<file path="src/rtl/vend_controller_if.sv">
// Coin, door and hopper signals of the vending transaction sequencer.
// The master modport is the environment side and the slave modport is the controller side.
interface vend_controller_if #(
    parameter int CW = 6
);
    logic          N;
    logic          D;
    logic          cancel;
    logic          open_ack;
    logic          chg_busy;
    logic          open;
    logic          chg_n;
    logic          chg_d;
    logic          coin_reject;
    logic [CW-1:0] credit;
    logic          busy;

    modport master (
        output N, D, cancel, open_ack, chg_busy,
        input  open, chg_n, chg_d, coin_reject, credit, busy
    );

    modport slave (
        input  N, D, cancel, open_ack, chg_busy,
        output open, chg_n, chg_d, coin_reject, credit, busy
    );
endinterface

</file>
<file path="src/rtl/vend_controller.sv">
// Vending transaction sequencer: it collects coins, requests a dispense, and returns change.
// Defining VEND_DIME_CHANGE_EN returns change in dimes where possible; by default all change is paid in nickels.
module vend_controller #(
    parameter int PRICE      = 15,
    parameter int MAX_CREDIT = 35,
    parameter int CW         = 6
) (
    input  logic              clk,
    input  logic              reset,
    vend_controller_if.slave  bus
);

    typedef enum logic [1:0] {
        COLLECT  = 2'd0,
        DISPENSE = 2'd1,
        CHANGE   = 2'd2
    } state_t;

    localparam logic [CW:0]   ZERO_W   = {(CW+1){1'b0}};
    localparam logic [CW:0]   NICKEL_W = (CW+1)'(32'd5);
    localparam logic [CW:0]   DIME_W   = (CW+1)'(32'd10);
    localparam logic [CW:0]   MAX_W    = (CW+1)'(MAX_CREDIT);
    localparam logic [CW-1:0] ZERO_C   = {CW{1'b0}};
    localparam logic [CW-1:0] FIVE_C   = CW'(32'd5);
    localparam logic [CW-1:0] PRICE_C  = CW'(PRICE);

    state_t        state_r;
    logic [CW-1:0] credit_r;
    logic          open_r;
    logic          chg_n_r;
    logic          coin_reject_r;
    logic          busy_r;
    logic          pulse_prev_r;

    logic [CW:0]   coin_val_s;
    logic [CW:0]   sum_s;
    logic          coin_s;
    logic          fits_s;
    logic [CW-1:0] new_credit_s;
    logic [CW-1:0] remainder_s;

`ifdef VEND_DIME_CHANGE_EN
    localparam logic [CW-1:0] TEN_C = CW'(32'd10);
    logic chg_d_r;
    assign bus.chg_d = chg_d_r;
`else
    assign bus.chg_d = 1'b0;
`endif

    assign bus.open        = open_r;
    assign bus.chg_n       = chg_n_r;
    assign bus.coin_reject = coin_reject_r;
    assign bus.credit      = credit_r;
    assign bus.busy        = busy_r;

    // Coin arithmetic uses one extra bit so the overflow test cannot wrap.
    always_comb begin
        coin_val_s  = (bus.N ? NICKEL_W : ZERO_W) + (bus.D ? DIME_W : ZERO_W);
        sum_s       = {1'b0, credit_r} + coin_val_s;
        coin_s      = bus.N | bus.D;
        fits_s      = (sum_s <= MAX_W);
        remainder_s = credit_r - PRICE_C;
        if (coin_s && fits_s) begin
            new_credit_s = sum_s[CW-1:0];
        end else begin
            new_credit_s = credit_r;
        end
    end

    // Sequencer: state, credit and all registered outputs.
    always_ff @(posedge clk) begin
        if (reset) begin
            state_r       <= COLLECT;
            credit_r      <= ZERO_C;
            open_r        <= 1'b0;
            chg_n_r       <= 1'b0;
            coin_reject_r <= 1'b0;
            busy_r        <= 1'b0;
            pulse_prev_r  <= 1'b0;
`ifdef VEND_DIME_CHANGE_EN
            chg_d_r       <= 1'b0;
`endif
        end else begin
            chg_n_r       <= 1'b0;
            coin_reject_r <= 1'b0;
            pulse_prev_r  <= 1'b0;
`ifdef VEND_DIME_CHANGE_EN
            chg_d_r       <= 1'b0;
`endif
            case (state_r)
                COLLECT: begin
                    credit_r      <= new_credit_s;
                    coin_reject_r <= coin_s & ~fits_s;
                    // A refund takes priority over a dispense when cancel arrives together with the final coin.
                    if (bus.cancel && (new_credit_s != ZERO_C)) begin
                        state_r <= CHANGE;
                        busy_r  <= 1'b1;
                    end else if (new_credit_s >= PRICE_C) begin
                        state_r <= DISPENSE;
                        open_r  <= 1'b1;
                        busy_r  <= 1'b1;
                    end else begin
                        state_r <= COLLECT;
                    end
                end
                DISPENSE: begin
                    coin_reject_r <= coin_s;
                    if (bus.open_ack) begin
                        credit_r <= remainder_s;
                        open_r   <= 1'b0;
                        if (remainder_s != ZERO_C) begin
                            state_r <= CHANGE;
                        end else begin
                            state_r <= COLLECT;
                            busy_r  <= 1'b0;
                        end
                    end else begin
                        state_r <= DISPENSE;
                    end
                end
                CHANGE: begin
                    coin_reject_r <= coin_s;
                    if (credit_r == ZERO_C) begin
                        state_r <= COLLECT;
                        busy_r  <= 1'b0;
                    end else if (!bus.chg_busy && !pulse_prev_r) begin
                        pulse_prev_r <= 1'b1;
`ifdef VEND_DIME_CHANGE_EN
                        if (credit_r >= TEN_C) begin
                            chg_d_r  <= 1'b1;
                            credit_r <= credit_r - TEN_C;
                        end else
`endif
                        begin
                            chg_n_r  <= 1'b1;
                            credit_r <= credit_r - FIVE_C;
                        end
                    end else begin
                        state_r <= CHANGE;
                    end
                end
                default: begin
                    state_r  <= COLLECT;
                    credit_r <= ZERO_C;
                    open_r   <= 1'b0;
                    busy_r   <= 1'b0;
                end
            endcase
        end
    end

endmodule

</file>
<file path="src/flat_wrapper.sv">
// flat-port wrapper written by rule: the top's interface ports become plain ports
module vend_controller_flat 
#(
    parameter int PRICE      = 15,
    parameter int MAX_CREDIT = 35,
    parameter int CW         = 6
)
  (clk, reset, bus_N, bus_D, bus_cancel, bus_open_ack, bus_chg_busy, bus_open, bus_chg_n, bus_chg_d, bus_coin_reject, bus_credit, bus_busy);
  vend_controller_if #(.CW(CW)) bus_i ();
  input  logic clk;
  input  logic reset;
  input wire logic [$bits(bus_i.N)-1:0] bus_N;
  input wire logic [$bits(bus_i.D)-1:0] bus_D;
  input wire logic [$bits(bus_i.cancel)-1:0] bus_cancel;
  input wire logic [$bits(bus_i.open_ack)-1:0] bus_open_ack;
  input wire logic [$bits(bus_i.chg_busy)-1:0] bus_chg_busy;
  output wire logic [$bits(bus_i.open)-1:0] bus_open;
  output wire logic [$bits(bus_i.chg_n)-1:0] bus_chg_n;
  output wire logic [$bits(bus_i.chg_d)-1:0] bus_chg_d;
  output wire logic [$bits(bus_i.coin_reject)-1:0] bus_coin_reject;
  output wire logic [$bits(bus_i.credit)-1:0] bus_credit;
  output wire logic [$bits(bus_i.busy)-1:0] bus_busy;
  assign bus_i.N = bus_N;
  assign bus_i.D = bus_D;
  assign bus_i.cancel = bus_cancel;
  assign bus_i.open_ack = bus_open_ack;
  assign bus_i.chg_busy = bus_chg_busy;
  assign bus_open = bus_i.open;
  assign bus_chg_n = bus_i.chg_n;
  assign bus_chg_d = bus_i.chg_d;
  assign bus_coin_reject = bus_i.coin_reject;
  assign bus_credit = bus_i.credit;
  assign bus_busy = bus_i.busy;
  vend_controller #(.PRICE(PRICE), .MAX_CREDIT(MAX_CREDIT), .CW(CW)) u_core (.clk(clk), .reset(reset), .bus(bus_i));
endmodule
</file>
<file path="config.mk">
export PLATFORM = asap7
export DESIGN_NAME = vend_controller_flat
export DESIGN_NICKNAME = d
export VERILOG_FILES = /design/src/rtl/vend_controller_if.sv /design/src/rtl/vend_controller.sv /design/src/flat_wrapper.sv
export SDC_FILE = /design/constraint.sdc
export NUM_CORES = 1
export LEC_CHECK = 0
export BUFFER_PORTS_ARGS = -buffer_cell BUFx2_ASAP7_75t_R
export CAP_MARGIN = 15
export CORE_MARGIN = 1.2
export CORE_UTILIZATION = 45
export CORNER = WC
export DETAILED_ROUTE_END_ITERATION = 10
export PLACE_DENSITY = 0.68
export SLEW_MARGIN = 10
export SYNTH_ARGS = -nofsm -noshare
export SYNTH_HDL_FRONTEND = slang
export SYNTH_SLANG_ARGS = --single-unit
</file>
<file path="constraint.sdc">
# times in ps, capacitances in fF
create_clock -name clk -period 570 [get_ports clk]
set_input_delay 28.5 -clock clk [delete_from_list [all_inputs] [get_ports clk]]
set_output_delay 28.5 -clock clk [all_outputs]
set_load 1 [all_outputs]
</file>
<file path="asap7_excerpts/config.mk">
# From asap7/config.mk (excerpt)
# A value set with ?= is a default, which the design's own settings replace.
export DONT_USE_CELLS          = *x1p*_ASAP7* *xp*_ASAP7*
export DONT_USE_CELLS          += SDF* ICG*
export MIN_ROUTING_LAYER       ?= M2
export MIN_CLK_ROUTING_LAYER   ?= M4
export MAX_ROUTING_LAYER       ?= M7
</file>
<file path="asap7_excerpts/tech.lef">
# From asap7/lef/asap7_tech_1x_201209.lef (excerpt)
LAYER M1
  TYPE ROUTING ;
  DIRECTION VERTICAL ;
  PITCH 0.036 ;
  WIDTH 0.018 ;
END M1
LAYER M2
  TYPE ROUTING ;
  DIRECTION HORIZONTAL ;
  WIDTH 0.018 ;
  PITCH 0.045 0.036 ;
END M2
LAYER M3
  TYPE ROUTING ;
  DIRECTION VERTICAL ;
  PITCH 0.036 ;
  WIDTH 0.018 ;
END M3
LAYER M4
  TYPE ROUTING ;
  DIRECTION HORIZONTAL ;
  PITCH 0.048 ;
  WIDTH 0.024 ;
END M4
LAYER M5
  TYPE ROUTING ;
  DIRECTION VERTICAL ;
  PITCH 0.048 ;
  WIDTH 0.024 ;
END M5
LAYER M6
  TYPE ROUTING ;
  DIRECTION HORIZONTAL ;
  PITCH 0.064 ;
  WIDTH 0.032 ;
END M6
LAYER M7
  TYPE ROUTING ;
  DIRECTION VERTICAL ;
  PITCH 0.064 ;
  WIDTH 0.032 ;
  TYPE ROUTING ;
  DIRECTION VERTICAL ;
END M7
# From asap7/lef/asap7sc7p5t_28_R_1x_220121a.lef (excerpt)
SITE asap7sc7p5t
  CLASS CORE ;
  SIZE 0.054 BY 0.270 ;
END asap7sc7p5t
</file>
<file path="asap7_excerpts/setRC.tcl">
# From asap7/setRC.tcl (excerpt)
# Resistance in kohm and capacitance in fF, per um of wire. Final timing uses extracted values instead.
set_layer_rc -layer M2 -resistance 4.62311E-02 -capacitance 1.84542E-01
set_layer_rc -layer M3 -resistance 3.63251E-02 -capacitance 1.53955E-01
set_layer_rc -layer M4 -resistance 2.03083E-02 -capacitance 1.89434E-01
set_layer_rc -layer M5 -resistance 1.93005E-02 -capacitance 1.71593E-01
set_layer_rc -layer M6 -resistance 1.18619E-02 -capacitance 1.76146E-01
set_layer_rc -layer M7 -resistance 1.25311E-02 -capacitance 1.47030E-01
set_wire_rc -signal -resistance 3.23151E-02 -capacitance 1.73323E-01
set_wire_rc -clock -resistance 5.13971E-02 -capacitance 1.44549E-01
</file>
<file path="asap7_excerpts/cells.lib">
/* Parts of the Liberty data used for synthesis and timing (excerpt, values as in the source).
   Cells: for some kinds of gate, the type with the most instances after synthesis of run 1. Some
   cells of the worst setup path after layout of run 1 are included. Delay tables are given for some
   arcs of that path, cut to the rows and columns near its slews and loads. Where several tables fit
   an arc's edges, the slowest sets its delay; tables that set no delay on this path are left out.
   The other tables are samples, cut to their first index points. Units and nominal conditions, the
   same in each file, are given once. Other cells, attributes and tables are omitted. */
/* asap7/lib/NLDM/asap7sc7p5t_AO_RVT_SS_nldm_211120.lib.gz */
library (asap7sc7p5t_AO_RVT_SS_nldm_211120) {
  delay_model : table_lookup;
  capacitive_load_unit (1,ff);
  leakage_power_unit : "1pW";
  time_unit : "1ps";
  voltage_unit : "1V";
  nom_temperature : 100;
  nom_voltage : 0.63;
  operating_conditions (PVT_0P63V_100C) {
    process : 1;
    temperature : 100;
    voltage : 0.63;
  }
  lu_table_template (delay_template_7x7_x1) {
    variable_1 : input_net_transition;
    variable_2 : total_output_net_capacitance;
  }
  cell (AO21x1_ASAP7_75t_R) {
    area : 0.08748;
    leakage_power () {
      value : 1595.57;
    }
    pin (Y) {
      direction : output;
      function : "(A1 * A2) + (B)";
      max_capacitance : 46.08;
    }
    pin (A1) {
      direction : input;
      capacitance : 0.514506;
      rise_capacitance : 0.514506;
      fall_capacitance : 0.50706;
    }
    pin (A2) {
      direction : input;
      capacitance : 0.528252;
      rise_capacitance : 0.528014;
      fall_capacitance : 0.528252;
    }
    pin (B) {
      direction : input;
      capacitance : 0.529141;
      rise_capacitance : 0.525341;
      fall_capacitance : 0.529141;
    }
  }
  cell (AO221x1_ASAP7_75t_R) {
    area : 0.1458;
    pin (Y) {
      direction : output;
      function : "(A1 * A2) + (B1 * B2) + (C)";
      max_capacitance : 46.08;
      timing () {
        related_pin : "B2";
        timing_sense : positive_unate;
        timing_type : combinational;
        when : "(A1 * !A2 * B1 * !C)";
        cell_rise (delay_template_7x7_x1) {
          index_1 ("10, 20, 40");
          index_2 ("0.72, 1.44");
          values ( \
            "34.6138, 40.4949", \
            "37.059, 42.929", \
            "41.9991, 47.876" \
          );
        }
      }
    }
    pin (A1) {
      direction : input;
      capacitance : 0.437155;
      rise_capacitance : 0.434319;
      fall_capacitance : 0.437155;
    }
    pin (A2) {
      direction : input;
      capacitance : 0.404668;
      rise_capacitance : 0.403759;
      fall_capacitance : 0.404668;
    }
    pin (B1) {
      direction : input;
      capacitance : 0.483656;
      rise_capacitance : 0.483545;
      fall_capacitance : 0.483656;
    }
    pin (B2) {
      direction : input;
      capacitance : 0.451061;
      rise_capacitance : 0.451061;
      fall_capacitance : 0.44697;
    }
    pin (C) {
      direction : input;
      capacitance : 0.447895;
      rise_capacitance : 0.443705;
      fall_capacitance : 0.447895;
    }
  }
}
/* asap7/lib/NLDM/asap7sc7p5t_INVBUF_RVT_SS_nldm_220122.lib.gz */
library (asap7sc7p5t_INVBUF_RVT_SS_nldm_211120) {
  lu_table_template (delay_template_7x7_x1) {
    variable_1 : input_net_transition;
    variable_2 : total_output_net_capacitance;
  }
  cell (INVx1_ASAP7_75t_R) {
    area : 0.04374;
    leakage_power () {
      value : 707.158;
    }
    pin (Y) {
      direction : output;
      function : "!A";
      max_capacitance : 46.08;
    }
    pin (A) {
      direction : input;
      capacitance : 0.578766;
      rise_capacitance : 0.578766;
      fall_capacitance : 0.578112;
    }
  }
  cell (INVx5_ASAP7_75t_R) {
    area : 0.10206;
    pin (Y) {
      direction : output;
      function : "!A";
      max_capacitance : 184.32;
      timing () {
        related_pin : "A";
        timing_sense : negative_unate;
        timing_type : combinational;
        cell_fall (delay_template_7x7_x1) {
          index_1 ("40, 80");
          index_2 ("2.88, 5.76, 11.52");
          values ( \
            "15.9376, 21.0654, 28.5784", \
            "21.3861, 28.4184, 39.0966" \
          );
        }
      }
    }
    pin (A) {
      direction : input;
      capacitance : 2.69779;
      rise_capacitance : 2.69779;
      fall_capacitance : 2.69494;
    }
  }
}
/* asap7/lib/NLDM/asap7sc7p5t_OA_RVT_SS_nldm_211120.lib.gz */
library (asap7sc7p5t_OA_RVT_SS_nldm_211120) {
  lu_table_template (delay_template_7x7_x1) {
    variable_1 : input_net_transition;
    variable_2 : total_output_net_capacitance;
  }
  cell (OA211x2_ASAP7_75t_R) {
    area : 0.11664;
    pin (Y) {
      direction : output;
      function : "(A1 * B * C) + (A2 * B * C)";
      max_capacitance : 92.16;
      timing () {
        related_pin : "B";
        timing_sense : positive_unate;
        timing_type : combinational;
        when : "(A1 * !A2 * C)";
        cell_rise (delay_template_7x7_x1) {
          index_1 ("40, 80");
          index_2 ("1.44, 2.88, 5.76");
          values ( \
            "48.0849, 54.5806, 65.5004", \
            "56.939, 63.5229, 74.5486" \
          );
        }
      }
    }
    pin (A1) {
      direction : input;
      capacitance : 0.452518;
      rise_capacitance : 0.450054;
      fall_capacitance : 0.452518;
    }
    pin (A2) {
      direction : input;
      capacitance : 0.481403;
      rise_capacitance : 0.481403;
      fall_capacitance : 0.480953;
    }
    pin (B) {
      direction : input;
      capacitance : 0.364942;
      rise_capacitance : 0.364942;
      fall_capacitance : 0.359935;
    }
    pin (C) {
      direction : input;
      capacitance : 0.375156;
      rise_capacitance : 0.375156;
      fall_capacitance : 0.368269;
    }
  }
}
/* asap7/lib/NLDM/asap7sc7p5t_SEQ_RVT_SS_nldm_220123.lib */
library (asap7sc7p5t_SEQ_RVT_SS_nldm_220123) {
  lu_table_template (delay_template_7x7) {
    variable_1 : input_net_transition;
    variable_2 : total_output_net_capacitance;
  }
  cell (DFFHQNx1_ASAP7_75t_R) {
    area : 0.2916;
    pin (QN) {
      direction : output;
      function : "IQN";
      max_capacitance : 46.08;
      timing () {
        related_pin : "CLK";
        timing_sense : non_unate;
        timing_type : rising_edge;
        cell_rise (delay_template_7x7) {
          index_1 ("10, 20, 40");
          index_2 ("1.44, 2.88, 5.76");
          values ( \
            "78.3365, 90.8545, 111.962", \
            "82.0118, 94.5251, 115.641", \
            "88.81, 101.323, 122.435" \
          );
        }
      }
    }
    pin (CLK) {
      direction : input;
      capacitance : 0.446638;
      rise_capacitance : 0.446567;
      fall_capacitance : 0.446638;
    }
    pin (D) {
      direction : input;
      capacitance : 0.524726;
      rise_capacitance : 0.524726;
      fall_capacitance : 0.518657;
    }
    ff (IQN,IQNN) {
      clocked_on : "CLK";
      next_state : "!D";
    }
  }
}
/* asap7/lib/NLDM/asap7sc7p5t_SIMPLE_RVT_SS_nldm_211120.lib.gz */
library (asap7sc7p5t_SIMPLE_RVT_SS_nldm_211120) {
  lu_table_template (delay_template_7x7_x1) {
    variable_1 : input_net_transition;
    variable_2 : total_output_net_capacitance;
  }
  power_lut_template (power_template_7x7_x1) {
    variable_1 : input_transition_time;
    variable_2 : total_output_net_capacitance;
  }
  cell (AND2x2_ASAP7_75t_R) {
    area : 0.08748;
    leakage_power () {
      value : 2258.46;
    }
    pin (Y) {
      direction : output;
      function : "(A * B)";
      max_capacitance : 92.16;
      internal_power () {
        related_pin : "B";
        rise_power (power_template_7x7_x1) {
          index_1 ("5, 10, 20");
          index_2 ("1.44, 2.88");
          values ( \
            "0.138848, 0.144898", \
            "0.13715, 0.142799", \
            "0.133599, 0.138831" \
          );
        }
      }
    }
    pin (A) {
      direction : input;
      capacitance : 0.447496;
      rise_capacitance : 0.447496;
      fall_capacitance : 0.437154;
    }
    pin (B) {
      direction : input;
      capacitance : 0.490388;
      rise_capacitance : 0.489888;
      fall_capacitance : 0.490388;
    }
  }
  cell (AND3x2_ASAP7_75t_R) {
    area : 0.10206;
    pin (Y) {
      direction : output;
      function : "(A * B * C)";
      max_capacitance : 92.16;
      timing () {
        related_pin : "A";
        timing_sense : positive_unate;
        timing_type : combinational;
        cell_rise (delay_template_7x7_x1) {
          index_1 ("10, 20, 40, 80");
          index_2 ("1.44, 2.88");
          values ( \
            "40.6604, 47.2846", \
            "43.343, 49.9639", \
            "49.6849, 56.2925", \
            "60.5579, 67.3084" \
          );
        }
      }
    }
    pin (A) {
      direction : input;
      capacitance : 0.548068;
      rise_capacitance : 0.547896;
      fall_capacitance : 0.548068;
    }
    pin (B) {
      direction : input;
      capacitance : 0.509482;
      rise_capacitance : 0.509482;
      fall_capacitance : 0.499963;
    }
    pin (C) {
      direction : input;
      capacitance : 0.542222;
      rise_capacitance : 0.542222;
      fall_capacitance : 0.531635;
    }
  }
  cell (XNOR2x1_ASAP7_75t_R) {
    area : 0.17496;
    pin (Y) {
      direction : output;
      function : "(A * B) + (!A * !B)";
      max_capacitance : 46.08;
      timing () {
        related_pin : "B";
        timing_sense : positive_unate;
        timing_type : combinational;
        when : "A";
        cell_rise (delay_template_7x7_x1) {
          index_1 ("20, 40, 80, 160");
          index_2 ("1.44, 2.88, 5.76");
          values ( \
            "34.9456, 40.5336, 50.4616", \
            "39.725, 45.3417, 55.3445", \
            "47.5741, 53.3591, 63.5841", \
            "59.0825, 65.1423, 75.5109" \
          );
        }
      }
    }
    pin (A) {
      direction : input;
      capacitance : 1.3931;
      rise_capacitance : 1.38115;
      fall_capacitance : 1.3931;
    }
    pin (B) {
      direction : input;
      capacitance : 1.40192;
      rise_capacitance : 1.39616;
      fall_capacitance : 1.40192;
    }
  }
}
</file>
* Use of the excerpt's cells after synthesis of run 1
** Cells by type
- AND2x2 :: count 17, total area 1.487 um2
- INVx1 :: count 15, total area 0.656 um2
- AO21x1 :: count 14, total area 1.225 um2
- DFFHQNx1 :: count 12, total area 3.499 um2
- OA211x2 :: count 10, total area 1.166 um2
- AO221x1 :: count 5, total area 0.729 um2
- XNOR2x1 :: count 3, total area 0.525 um2
- AND3x2 :: count 3, total area 0.306 um2
- types not in the excerpt (37) :: count 103, total area 12.320 um2
- total :: count 182, total area 21.914 um2

* Cell delays on the worst setup path of the routed design of run 1
Extracted parasitics: loads include the wires, and delays are computed at the effective capacitance, not at the whole load.
** Launch
- Kind :: flip-flop to flip-flop
- Clock arrival at the launching flip-flop :: 62.9 ps
** Arc by arc
- DFFHQNx1 :: arc CLK->QN, edge in and out rise->rise, wire delay to the input 0.0 ps, slew at the input 38.8 ps, fanout 2, load 3.39 fF, arc delay 104.5 ps, arrival at the output 167.4 ps
- INVx5 :: arc A->Y, edge in and out rise->fall, wire delay to the input 0.3 ps, slew at the input 66.7 ps, fanout 2, load 1.61 fF, arc delay 16.7 ps, arrival at the output 184.4 ps
- AND2x4 :: arc A->Y, edge in and out fall->fall, wire delay to the input 0.1 ps, slew at the input 17.5 ps, fanout 1, load 1.61 fF, arc delay 30.8 ps, arrival at the output 215.4 ps
- FAx1 :: arc CI->CON, edge in and out fall->rise, wire delay to the input 0.1 ps, slew at the input 11.8 ps, fanout 2, load 2.19 fF, arc delay 48.9 ps, arrival at the output 264.4 ps
- XNOR2x1 :: arc B->Y, edge in and out rise->rise, wire delay to the input 0.2 ps, slew at the input 92.5 ps, fanout 1, load 1.47 fF, arc delay 49.5 ps, arrival at the output 314.1 ps
- XNOR2x1 :: arc B->Y, edge in and out rise->rise, wire delay to the input 0.1 ps, slew at the input 40.5 ps, fanout 4, load 2.22 fF, arc delay 42.8 ps, arrival at the output 356.9 ps
- OA211x2 :: arc B->Y, edge in and out rise->rise, wire delay to the input 0.2 ps, slew at the input 46.2 ps, fanout 3, load 2.34 fF, arc delay 53.4 ps, arrival at the output 410.6 ps
- AND3x1 :: arc C->Y, edge in and out rise->rise, wire delay to the input 0.1 ps, slew at the input 29.0 ps, fanout 1, load 0.83 fF, arc delay 40.1 ps, arrival at the output 450.8 ps
- AO211x2 :: arc A2->Y, edge in and out rise->rise, wire delay to the input 0.0 ps, slew at the input 22.3 ps, fanout 1, load 1.45 fF, arc delay 42.5 ps, arrival at the output 493.3 ps
- XNOR2x1 :: arc B->Y, edge in and out rise->rise, wire delay to the input 0.1 ps, slew at the input 20.7 ps, fanout 3, load 2.17 fF, arc delay 37.9 ps, arrival at the output 531.3 ps
- OA211x2 :: arc C->Y, edge in and out rise->rise, wire delay to the input 0.1 ps, slew at the input 51.4 ps, fanout 3, load 2.10 fF, arc delay 51.7 ps, arrival at the output 583.1 ps
- AO221x1 :: arc B2->Y, edge in and out rise->rise, wire delay to the input 0.1 ps, slew at the input 27.4 ps, fanout 1, load 0.69 fF, arc delay 38.7 ps, arrival at the output 621.9 ps
- AND3x2 :: arc A->Y, edge in and out rise->rise, wire delay to the input 0.1 ps, slew at the input 21.1 ps, fanout 1, load 0.68 fF, arc delay 40.2 ps, arrival at the output 662.2 ps
** End of the path
- Arrival time :: 662.2 ps
- Data required time :: 615.5 ps
- Path slack :: -46.7 ps

==> summary.txt, run 1 <==
Power and ir drop
  • Flop pwr share: 0.176
  • PD cells: 10,190 nW/µm²
  • Pleak: 293.3 nW
  • Final Power: 0.0002568 W
  • Int Pwr: 0.0001469 W
  • Psw: around 0.00011 W
  • Combinational Power Share: 0.769
  • Clock power frac: 0.055
  • Sw frac: 0.4267
  • Max VDD drop: 0.001815 V

Timing
  • WHS: 11.99 ps
  • Final TNS setup: -337.5 ps
  • Pins over their slew limit: 0
  • Endpoints failing setup: 10
  • Rel. slew slack: 0.5405
  • Final period util: 1.082
  • RSZ-0062 raised after global routing: true
  • Final min period: 616.7 ps
  • Worst slew pin tran: between 100 and 150 ps
  • Fin. Hold Viols: 0
  • Min setup slack post-route: -46.73 ps
  • Max Freq: 1.621 GHz
  • Final Skew: 4.959 ps

Finish
  • Area of the multi-input gates: 15.59 µm²
  • Finished Cell Area: between 20 and 30 µm²
  • P&R area growth vs syn: 15.04%
  • Share of cells above drive strength 1: 0.5231
  • FILL cells: about 260
  • FF/Latch Area: between 3 and 4 µm²
  • Ant diodes: 0
  • Final std cells w/o fill: between 200 and 300
  • Fin nets: ~230

Global route
  • First-pass GRT wire length: 752 µm
  • M3 global-route usage: 0.1398
  • Total GRT Usage: 0.06563
  • GR Util M4: 0.01399
  • Gr ovfl total: 0
  • Largest net degree at the start of global routing: 12
  • Grt peak-use layer: M2
  • Vias in the first global route: 1,639
  • M2 Usage GRT: 0.1436

Yosys
  • Synthesis Warnings: 1
  • Post-synth top flop: DFFHQNx1
  • Syn Nets: 190
  • Top cells by count, synth: AND2x2, INVx1, AO21x1
  • Sequential share of the synthesized area: 0.1597
  • Synth area leader: DFFHQNx1
  • Synth Register Bits: 12
  • Synth top area share: 0.1597
  • Yosys cell types: between 40 and 50
  • Syn Inst Count: 182
  • Area contributors post-synth: DFFHQNx1, AND2x2, AO21x1, OA211x2, AND3x1
  • Most frequent cell after synthesis: AND2x2
  • Synthesized area: approximately 22 µm²
  • Post-synth ARST share: 0
  • Avg Inst Size Synth: 0.1204 µm²

CTS
  • H-Tree Depth: 1
  • Clk sinks: 12
  • CTS buffer count: 3
  • Clk Latency, worst-skew pair: 64 ps
  • CTS root buffer: BUFx2
  • CTS tree: built
  • Clock tree buffer depth: 2
  • Clk pin slew, worst setup/hold paths: 41 ps

Worst setup path
  • Most numerous cell on the critical path: XNOR2x1
  • Critical path's largest stage delay: 105 ps
  • FF-to-FF path depth: 12
  • Worst Path Buf+Inv: 1
  • Worst path slowest cell: DFFHQNx1
  • Worst EP required: a little over 600 ps
  • Crit path max-delay family: compound AO/OA/AOI/OAI gates
  • Largest fanout on the critical path: 4
  • CP Cell Sequence: INVx5 > AND2x4 > FAx1 > XNOR2x1 > XNOR2x1 > OA211x2 > AND3x1 > AO211x2 > XNOR2x1 > OA211x2 > AO221x1 > AND3x2
  • Startpoint Class: flop
  • Logic depth of the worst path, buffers included: 12
  • Setup crit end kind: flop
  • Setup CP Type: reg2reg
  • WP data arrival: 662 ps

Outcome
  • Status: complete, but fails checks
  • Failing checks: setup timing

Die
  • Cell row count: 25
  • Core Area: 46.66 µm²
  • Die H: 9.378 µm
  • I/O pins: 18
  • Die area: 87.95 µm²
  • Initial Util: 0.4697
  • Chip width: 9.378 µm

Placement
  • Placement Cell Area: 24.55 µm²
  • Hpwl dp: 361.7 µm
  • Placed Cells: 258
  • GP Congestion: 0.5518
  • Port Buf Inserts: 16

Hold path
  • Worst min path class: in2reg
  • Hold path cells: 3

Drt
  • Router iterations before antenna repair: 4
  • Via density per instance: 6.586
  • Remaining antenna violation count: 0
  • Initial DRC Count: 46
  • Via count: around 1,800
  • DR WL/cell: 1.699 µm
  • Drt total wl: ~450 µm
  • Drc violations: 0

Flow run
  • Maxcap violations: 0
cell type report:
type / instances / area share
multi-input cells: 136 / 0.6183
clock buffers: 4 / 0.01330
flip-flops and latches: 12 / 0.1388
well taps: 50 / 0.05784
inverters: 18 / 0.03817
repair buffers: 45 / 0.1319
tie cells: 1 / 0.001735
cells in the final DEF (no fill, tap or decap), types with 4 or more instances in the layout:
cell type,count
AND2x2,15
AND3x1,12
AO21x1,14
AO221x1,5
BUFx2,45
DFFHQNx1,12
INVx1,14
NAND2x1,12
NOR2x1,5
OA211x2,10
OA21x2,7
OR3x1,4
XNOR2x2,4
path summary, 6_finish.rpt:
check / slack [ps] / start / to
min: 12 / reset / u_core.bus.credit[5]
max reg2reg: -47 / u_core.bus.credit[0] / u_core.state_r[0]
max: -47 / u_core.bus.credit[0] / u_core.state_r[0]
min reg2reg: 109 / u_core.bus.open / u_core.bus.open
power groups by stage:
stage	clock [W]	combinational (W)	sequential (W)
after floorplan	0	0.000179	0.0000404
final	0.0000141	0.000197	0.0000453
after detailed placement	0	0.000194	0.0000463
after global routing	0.0000155	0.000207	0.0000460
after CTS	0.0000146	0.000196	0.0000454
after global placement	0	0.000192	0.0000460
metal layers:
| metal | wire length, µm | vias up |
|---|---|---|
| M7 | 0 | - |
| M6 | 0 | 0 |
| M5 | 6 | 0 |
| M4 | 38 | 8 |
| M3 | 236 | 97 |
| M2 | 171 | 941 |
| M1 | - | 706 |
registers in the layout, summed over array words and instances, names as in the netlist:
name,count
u_core.bus.busy,1
u_core.bus.chg_n,1
u_core.bus.coin_reject,1
u_core.bus.credit,6
u_core.bus.open,1
u_core.state_r,2
worst min-delay path, delay by kind of cell:
family	cells	cell delay, ps
compound gates	1	20
buf+inv	2	51
metrics by stage:
step	util	worst slack [ps]
finish	0.5403	-46.73
global route	0.5403	-66.29
CTS	0.5388	-47.95
detailed placement	0.5263	-52.58
global placement	0.5263	-42.25
floorplan	-	-71.48
kinds of logic after synthesis:
logic type,share of synthesized area
and+or+nand+nor,0.2921
AOI/OAI and AO/OA,0.3453
buffers and inverters,0.1324
DFF,0.1597
xor gates and xnor gates,0.05323
adders and majority gates,0.01530
other,0.001996
timing repair:
| action | 4_1_cts | 5_1_grt |
|---|---|---|
| hold buffers | 1 | 0 |
| pin swaps | 8 | 5 |
| endpoints found under the hold margin | 1 | 0 |
| setup buffers | 2 | 2 |
| gates resized for setup | 2 | 1 |
| endpoints found under the setup margin | 10 | 10 |
(Power assumes the default switching activity.)
==> run 2: changes to the inputs <==
--- a/constraint.sdc
+++ b/constraint.sdc
@@ -4,2 +4,2 @@
 set_output_delay 28.5 -clock clk [all_outputs]
-set_load 1 [all_outputs]
+set_load 10 [all_outputs]
==> run 2 against run 1 <==
The flow still finishes with violations (setup timing). Sequential power barely moved. Cell area rose by 0.98%. Utilization rose by 0.53 points. Routed wire length fell by 1.1%. Count of clock-buffer cells in the layout did not move.
==> summary.txt, run 2 (synthesis results as in run 1) <==
CTS
  • CTS root buffer: BUFx2
  • Clock tree buffer depth: 2
  • Clk sinks: 12
  • CTS buffer count: 3
  • H-Tree Depth: 1
  • CTS tree: built
  • Clk Latency, worst-skew pair: 64 ps
  • Clk pin slew, worst setup/hold paths: about 41 ps

Die
  • Core Area: 46.66 µm²
  • Chip width: 9.378 µm
  • Cell row count: 25
  • Die H: around 9.4 µm
  • Die area: 87.95 µm²
  • I/O pins: 18
  • Initial Util: 0.4697

Global route
  • Grt peak-use layer: M2
  • M2 Usage GRT: 0.1397
  • GR Util M4: 0.01166
  • First-pass GRT wire length: 733 µm
  • Total GRT Usage: 0.06385
  • Gr ovfl total: 0
  • Largest net degree at the start of global routing: 12
  • M3 global-route usage: 0.1366
  • Vias in the first global route: around 1,600

Drt
  • Via density per instance: just under 7
  • Initial DRC Count: 33
  • Via count: between 1,500 and 2,000
  • Drc violations: 0
  • Drt total wl: 447 µm
  • DR WL/cell: 1.693 µm
  • Router iterations before antenna repair: 3
  • Remaining antenna violation count: 0

Timing
  • WHS: around 12 ps
  • RSZ-0062 raised after global routing: true
  • Endpoints failing setup: 10
  • Final min period: around 640 ps
  • Max Freq: approximately 1.6 GHz
  • Pins over their slew limit: 0
  • Rel. slew slack: 0.5463
  • Fin. Hold Viols: 0
  • Min setup slack post-route: -65.25 ps
  • Final period util: 1.114
  • Worst slew pin tran: roughly 150 ps
  • Final Skew: about 4.8 ps

Placement
  • Port Buf Inserts: 16
  • Hpwl dp: 361.8 µm
  • Placed Cells: 257
  • GP Congestion: 0.5569
  • Placement Cell Area: roughly 25 µm²

Power and ir drop
  • Clock power frac: 0.050
  • Combinational Power Share: 0.792
  • Final Power: 0.0002847 W
  • Psw: between 0.0001 and 0.00015 W
  • Int Pwr: between 0.00015 and 0.0002 W
  • Flop pwr share: 0.158
  • Sw frac: 0.4696
  • Pleak: 303.3 nW
  • PD cells: 11,180 nW/µm²
  • Max VDD drop: 0.002062 V

Outcome
  • Failing checks: setup timing
  • Status: complete, but fails checks

Worst setup path
  • Setup crit end kind: flop
  • Setup CP Type: reg2reg
  • Worst EP required: 614 ps
  • Reg2reg setup slack: -65 ps
  • WP data arrival: 680 ps
  • Startpoint Class: flop
  • Largest fanout on the critical path: 4

Finish
  • Most frequent cells in the layout: BUFx2, AND2x2, AO21x1
  • Ant diodes: 0
  • FF/Latch Area: 3.499 µm²
  • Fin nets: roughly 220
  • Final std cells w/o fill: ~260
  • FILL cells: 259
  • Final Util: 0.5456
  • Max reg flops: 6
  • Commonest non-fill, non-tap cell in the layout: BUFx2
  • Finished Cell Area: between 20 and 30 µm²
  • P&R area growth vs syn: 16.17%
  • Share of cells above drive strength 1: 0.5234
  • Area of the multi-input gates: around 16 µm²

Hold path
  • Worst min path class: in2reg

Flow run
  • Maxcap violations: 0
## run 2: changes by cell type in the layout (fill, tap and decap cells not counted), sizes merged
| cell | change |
|---|---|
| BUF | -2 |
## run 2: per-stage QoR
stage | setup WS (ps) | TNS (ps)
4_1_cts | -59.95 | -448.6
6_report | -65.25 | -533.7
3_5_place_dp | -65.35 | -479.1
5_1_grt | -82.96 | -722.1
3_3_place_gp | -58.40 | -428.8
2_1_floorplan | -81.26 | -652.7
## run 2: worst max-delay path: stages (launching register included)
cell	delay (ps)
DFFHQNx1	92
BUFx6f	37
INVx11	10
AND2x4	28
FAx1	48
XNOR2x1	53
XNOR2x1	44
OA211x2	52
AND3x1	41
AO211x2	43
XNOR2x1	37
OA211x2	53
AO221x1	39
AND3x2	40
## run 2: path summary, 6_finish.rpt
check                       startpoint              endpoint  depth (start not counted)
setup / recovery  u_core.bus.credit[0]     u_core.state_r[0]                         13
hold / removal                   reset  u_core.bus.credit[5]                          3
setup reg to reg  u_core.bus.credit[0]     u_core.state_r[0]                         13
hold reg to reg        u_core.bus.busy       u_core.bus.busy                          2
## run 2: power by group through the flow
stage               registers, W  logic (W)  clock network, W
detailed placement     0.0000461   0.000219                 0
floorplan              0.0000404   0.000203                 0
finish                 0.0000451   0.000225         0.0000142
global route           0.0000460   0.000235         0.0000149
CTS                    0.0000451   0.000223         0.0000141
global placement       0.0000461   0.000218                 0
## run 2: layout make-up
class | count | share of cell area
Sequential cell | 12 | 0.1375
Timing Repair Buffer | 43 | 0.1357
Tap cell | 50 | 0.05727
Clock buffer | 4 | 0.01317
Inverter | 18 | 0.04238
Multi-Input combinational cell | 136 | 0.6123
Tie cell | 1 | 0.001718
## run 2: timing repair
action	CTS	global route
setup buffers	1	1
endpoints found under the setup margin	10	10
hold buffers	1	0
pin swaps	12	8
gates resized for setup	2	2
hold endpoints to repair	1	0
## run 2: per-layer routing
| metal | routed length, µm | vias to the layer above |
|---|---|---|
| M7 | 0 | - |
| M6 | 0 | 0 |
| M5 | 8 | 0 |
| M4 | 39 | 10 |
| M3 | 228 | 117 |
| M2 | 171 | 946 |
| M1 | - | 702 |
==> run 3: changes to the inputs <==
- CELL_PAD_IN_SITES_DETAIL_PLACEMENT: not set -> 2
- CELL_PAD_IN_SITES_GLOBAL_PLACEMENT: not set -> 2
- CORE_UTILIZATION: 45 -> 34
- PLACE_DENSITY: 0.68 -> not set
- PLACE_DENSITY_LB_ADDON: not set -> 0.1
==> run 3 against run 2 <==
The flow still finishes with violations (setup timing). Power is 2.6% higher. Utilization decreased by 13 points. Global-route usage is 0.10 points higher. Maximum frequency grew 1.5%. Cell area grew 1.5%. Sequential power shrank 0.9%. Sequential share of layout area decreased by 0.20 points. Final cell count is 3.8% higher. Clock power about the same. Highest routed layer unchanged. First-iteration DRC count rose by 36%. Clock skew rose by 0.078 ps.
==> summary.txt, run 3 (synthesis results as in run 1) <==
Worst setup path
  • Startpoint Class: flop
  • Worst r2r src: u_core.bus.credit[0]
  • Reg2reg setup slack: -56 ps
  • Worst EP required: 614 ps
  • WP data arrival: 670 ps
  • Setup CP Type: reg2reg
  • Worst path slowest cell: DFFHQNx1
  • Most numerous cell on the critical path: XNOR2x1
  • Worst Path Buf+Inv: 2
  • Largest fanout on the critical path: 4
  • Setup crit end kind: flop
  • FF-to-FF path depth: 13
  • Crit path max-delay family: compound AO/OA/AOI/OAI gates
  • CP Cell Sequence: BUFx6f > INVx11 > AND2x4 > FAx1 > XNOR2x1 > XNOR2x1 > OA211x2 > AND3x1 > AO211x2 > XNOR2x1 > OA211x2 > AO221x1 > AND3x2
  • Critical path's largest stage delay: 86 ps
  • RR Endpoint: u_core.state_r[0]

Die
  • Core Area: 62.15 µm²
  • Chip width: 10.43 µm
  • Cell row count: 29
  • I/O pins: 18
  • Initial Util: 0.3526
  • Die H: 10.43 µm
  • Die area: 108.7 µm²

CTS
  • CTS root buffer: BUFx2
  • Clk pin slew, worst setup/hold paths: 43 ps
  • H-Tree Depth: 1
  • Clk sinks: 12
  • Clk Latency, worst-skew pair: 63 ps
  • CTS buffer count: 3
  • Clock tree buffer depth: 2
  • CTS tree: built

Drt
  • Remaining antenna violation count: 0
  • DR WL/cell: approximately 2.1 µm
  • Drc violations: 0
  • Initial DRC Count: 45
  • Via count: roughly 1,800
  • WL M4: about 25 µm
  • M3 wire length: 280 µm
  • Drt total wl: 568 µm
  • Routed M2 length: 244 µm
  • Router iterations before antenna repair: 4
  • Via density per instance: 6.693

Timing
  • Pins over their slew limit: 0
  • Rel. slew slack: 0.5602
  • Max Freq: about 1.6 GHz
  • RSZ-0062 raised after global routing: true
  • Final TNS setup: -409.7 ps
  • Fin. Hold Viols: 0
  • Endpoints failing setup: 10
  • Final min period: 625.9 ps
  • Worst slew pin tran: 140.7 ps
  • Final Skew: 4.836 ps
  • Final period util: 1.098
  • Min setup slack post-route: -55.90 ps

Finish
  • Max reg flops: 6
  • Final std cells w/o fill: ~270
  • Commonest non-fill, non-tap cell in the layout: BUFx2
  • Ant diodes: 0
  • P&R area growth vs syn: 17.90%
  • Share of cells above drive strength 1: 0.5278
  • Fin nets: 225
  • Most frequent cells in the layout: BUFx2, AND2x2, AO21x1

Hold path
  • Hold Path Sink: u_core.bus.credit[5]
  • Worst min path class: in2reg
  • Hold path cells: 3
  • HP Start: reset

Outcome
  • Failing checks: setup timing
  • Status: complete, but fails checks

Placement
  • Placed Cells: 264
  • Hpwl dp: 455.2 µm
  • Port Buf Inserts: 16
  • GP Congestion: 0.5607

Global route
  • Largest net degree at the start of global routing: 12
  • Vias in the first global route: 1,775
  • First-pass GRT wire length: about 900 µm
  • Total GRT Usage: 0.06486
  • Gr ovfl total: 0

Power and ir drop
  • Max VDD drop: ~0.0016 V
  • PD cells: 11,300 nW/µm²
  • Final Power: 0.0002921 W
  • Pleak: 305.9 nW

Flow run
  • Maxcap violations: 0
[run 3: cell count changes in the layout (fill, tap and decap cells not counted)]
cell	delta
BUFx2	+2
[run 3: worst max path at each step]
stage | endpoint | cells after the start | slack [ps] | from
6_report | u_core.state_r[0] | 13 | -56 | u_core.bus.credit[0]
5_1_grt | u_core.state_r[0] | 13 | -71 | u_core.bus.credit[0]
4_1_cts | u_core.state_r[0] | 13 | -57 | u_core.bus.credit[0]
3_5_place_dp | u_core.state_r[0] | 13 | -61 | u_core.bus.credit[0]
3_3_place_gp | u_core.state_r[0] | 13 | -53 | u_core.bus.credit[0]
2_1_floorplan | u_core.state_r[0] | 13 | -81 | u_core.bus.credit[0]
[run 3: power by group]
group / total (W) / switching [W] / leakage (nW) / internal [W]
clock network: 0.0000144 / 0.00000768 / 4.71 / 0.00000670
registers: 0.0000447 / 0.00000989 / 33.6 / 0.0000348
logic: 0.000233 / 0.000121 / 268 / 0.000112
total: 0.000292 / 0.000139 / 306 / 0.000153
[run 3: final cells by class]
class	instances	area, µm²
Multi-Input combinational cell	136	15.59
Inverter	18	1.079
Tap cell	58	1.691
Fill cell	413	36.32
Tie cell	1	0.04374
Timing Repair Buffer	45	3.601
Clock buffer	4	0.3353
Sequential cell	12	3.499
[run 3: repair_timing]
item                                    4_1_cts  5_1_grt
gates resized for setup                       4        1
setup buffers                                 4        1
endpoints found under the hold margin         1        0
pin swaps                                    10        2
hold buffers                                  1        0
endpoints found under the setup margin       10       10
[run 3: per-layer routing]
metal / vias up / GRT usage / part of all wire
M7: - / 0 / 0
M6: 0 / 0 / 0
M5: 0 / 0.01754 / 0.032
M4: 23 / 0.01434 / 0.044
M3: 71 / 0.1333 / 0.49
M2: 1036 / 0.1469 / 0.43
M1: 704 / - / -
[run 3: stage by stage]
step                worst slack [ps]    util  hold slack, ps  area, µm²
floorplan                     -81.26       -           25.03      22.19
global placement              -53.49  0.4004           64.50      24.89
detailed placement            -61.26  0.4004           62.84      24.89
CTS                           -57.00  0.4143           10.40      25.75
global route                  -71.48  0.4157           11.64      25.84
finish                        -55.90  0.4157           12.12      25.84
[run 3: worst min-delay path, delay by kind of cell]
family	cells	cell delay (ps)
AO/OA/AOI/OAI	1	20
buffers and inverters	2	50
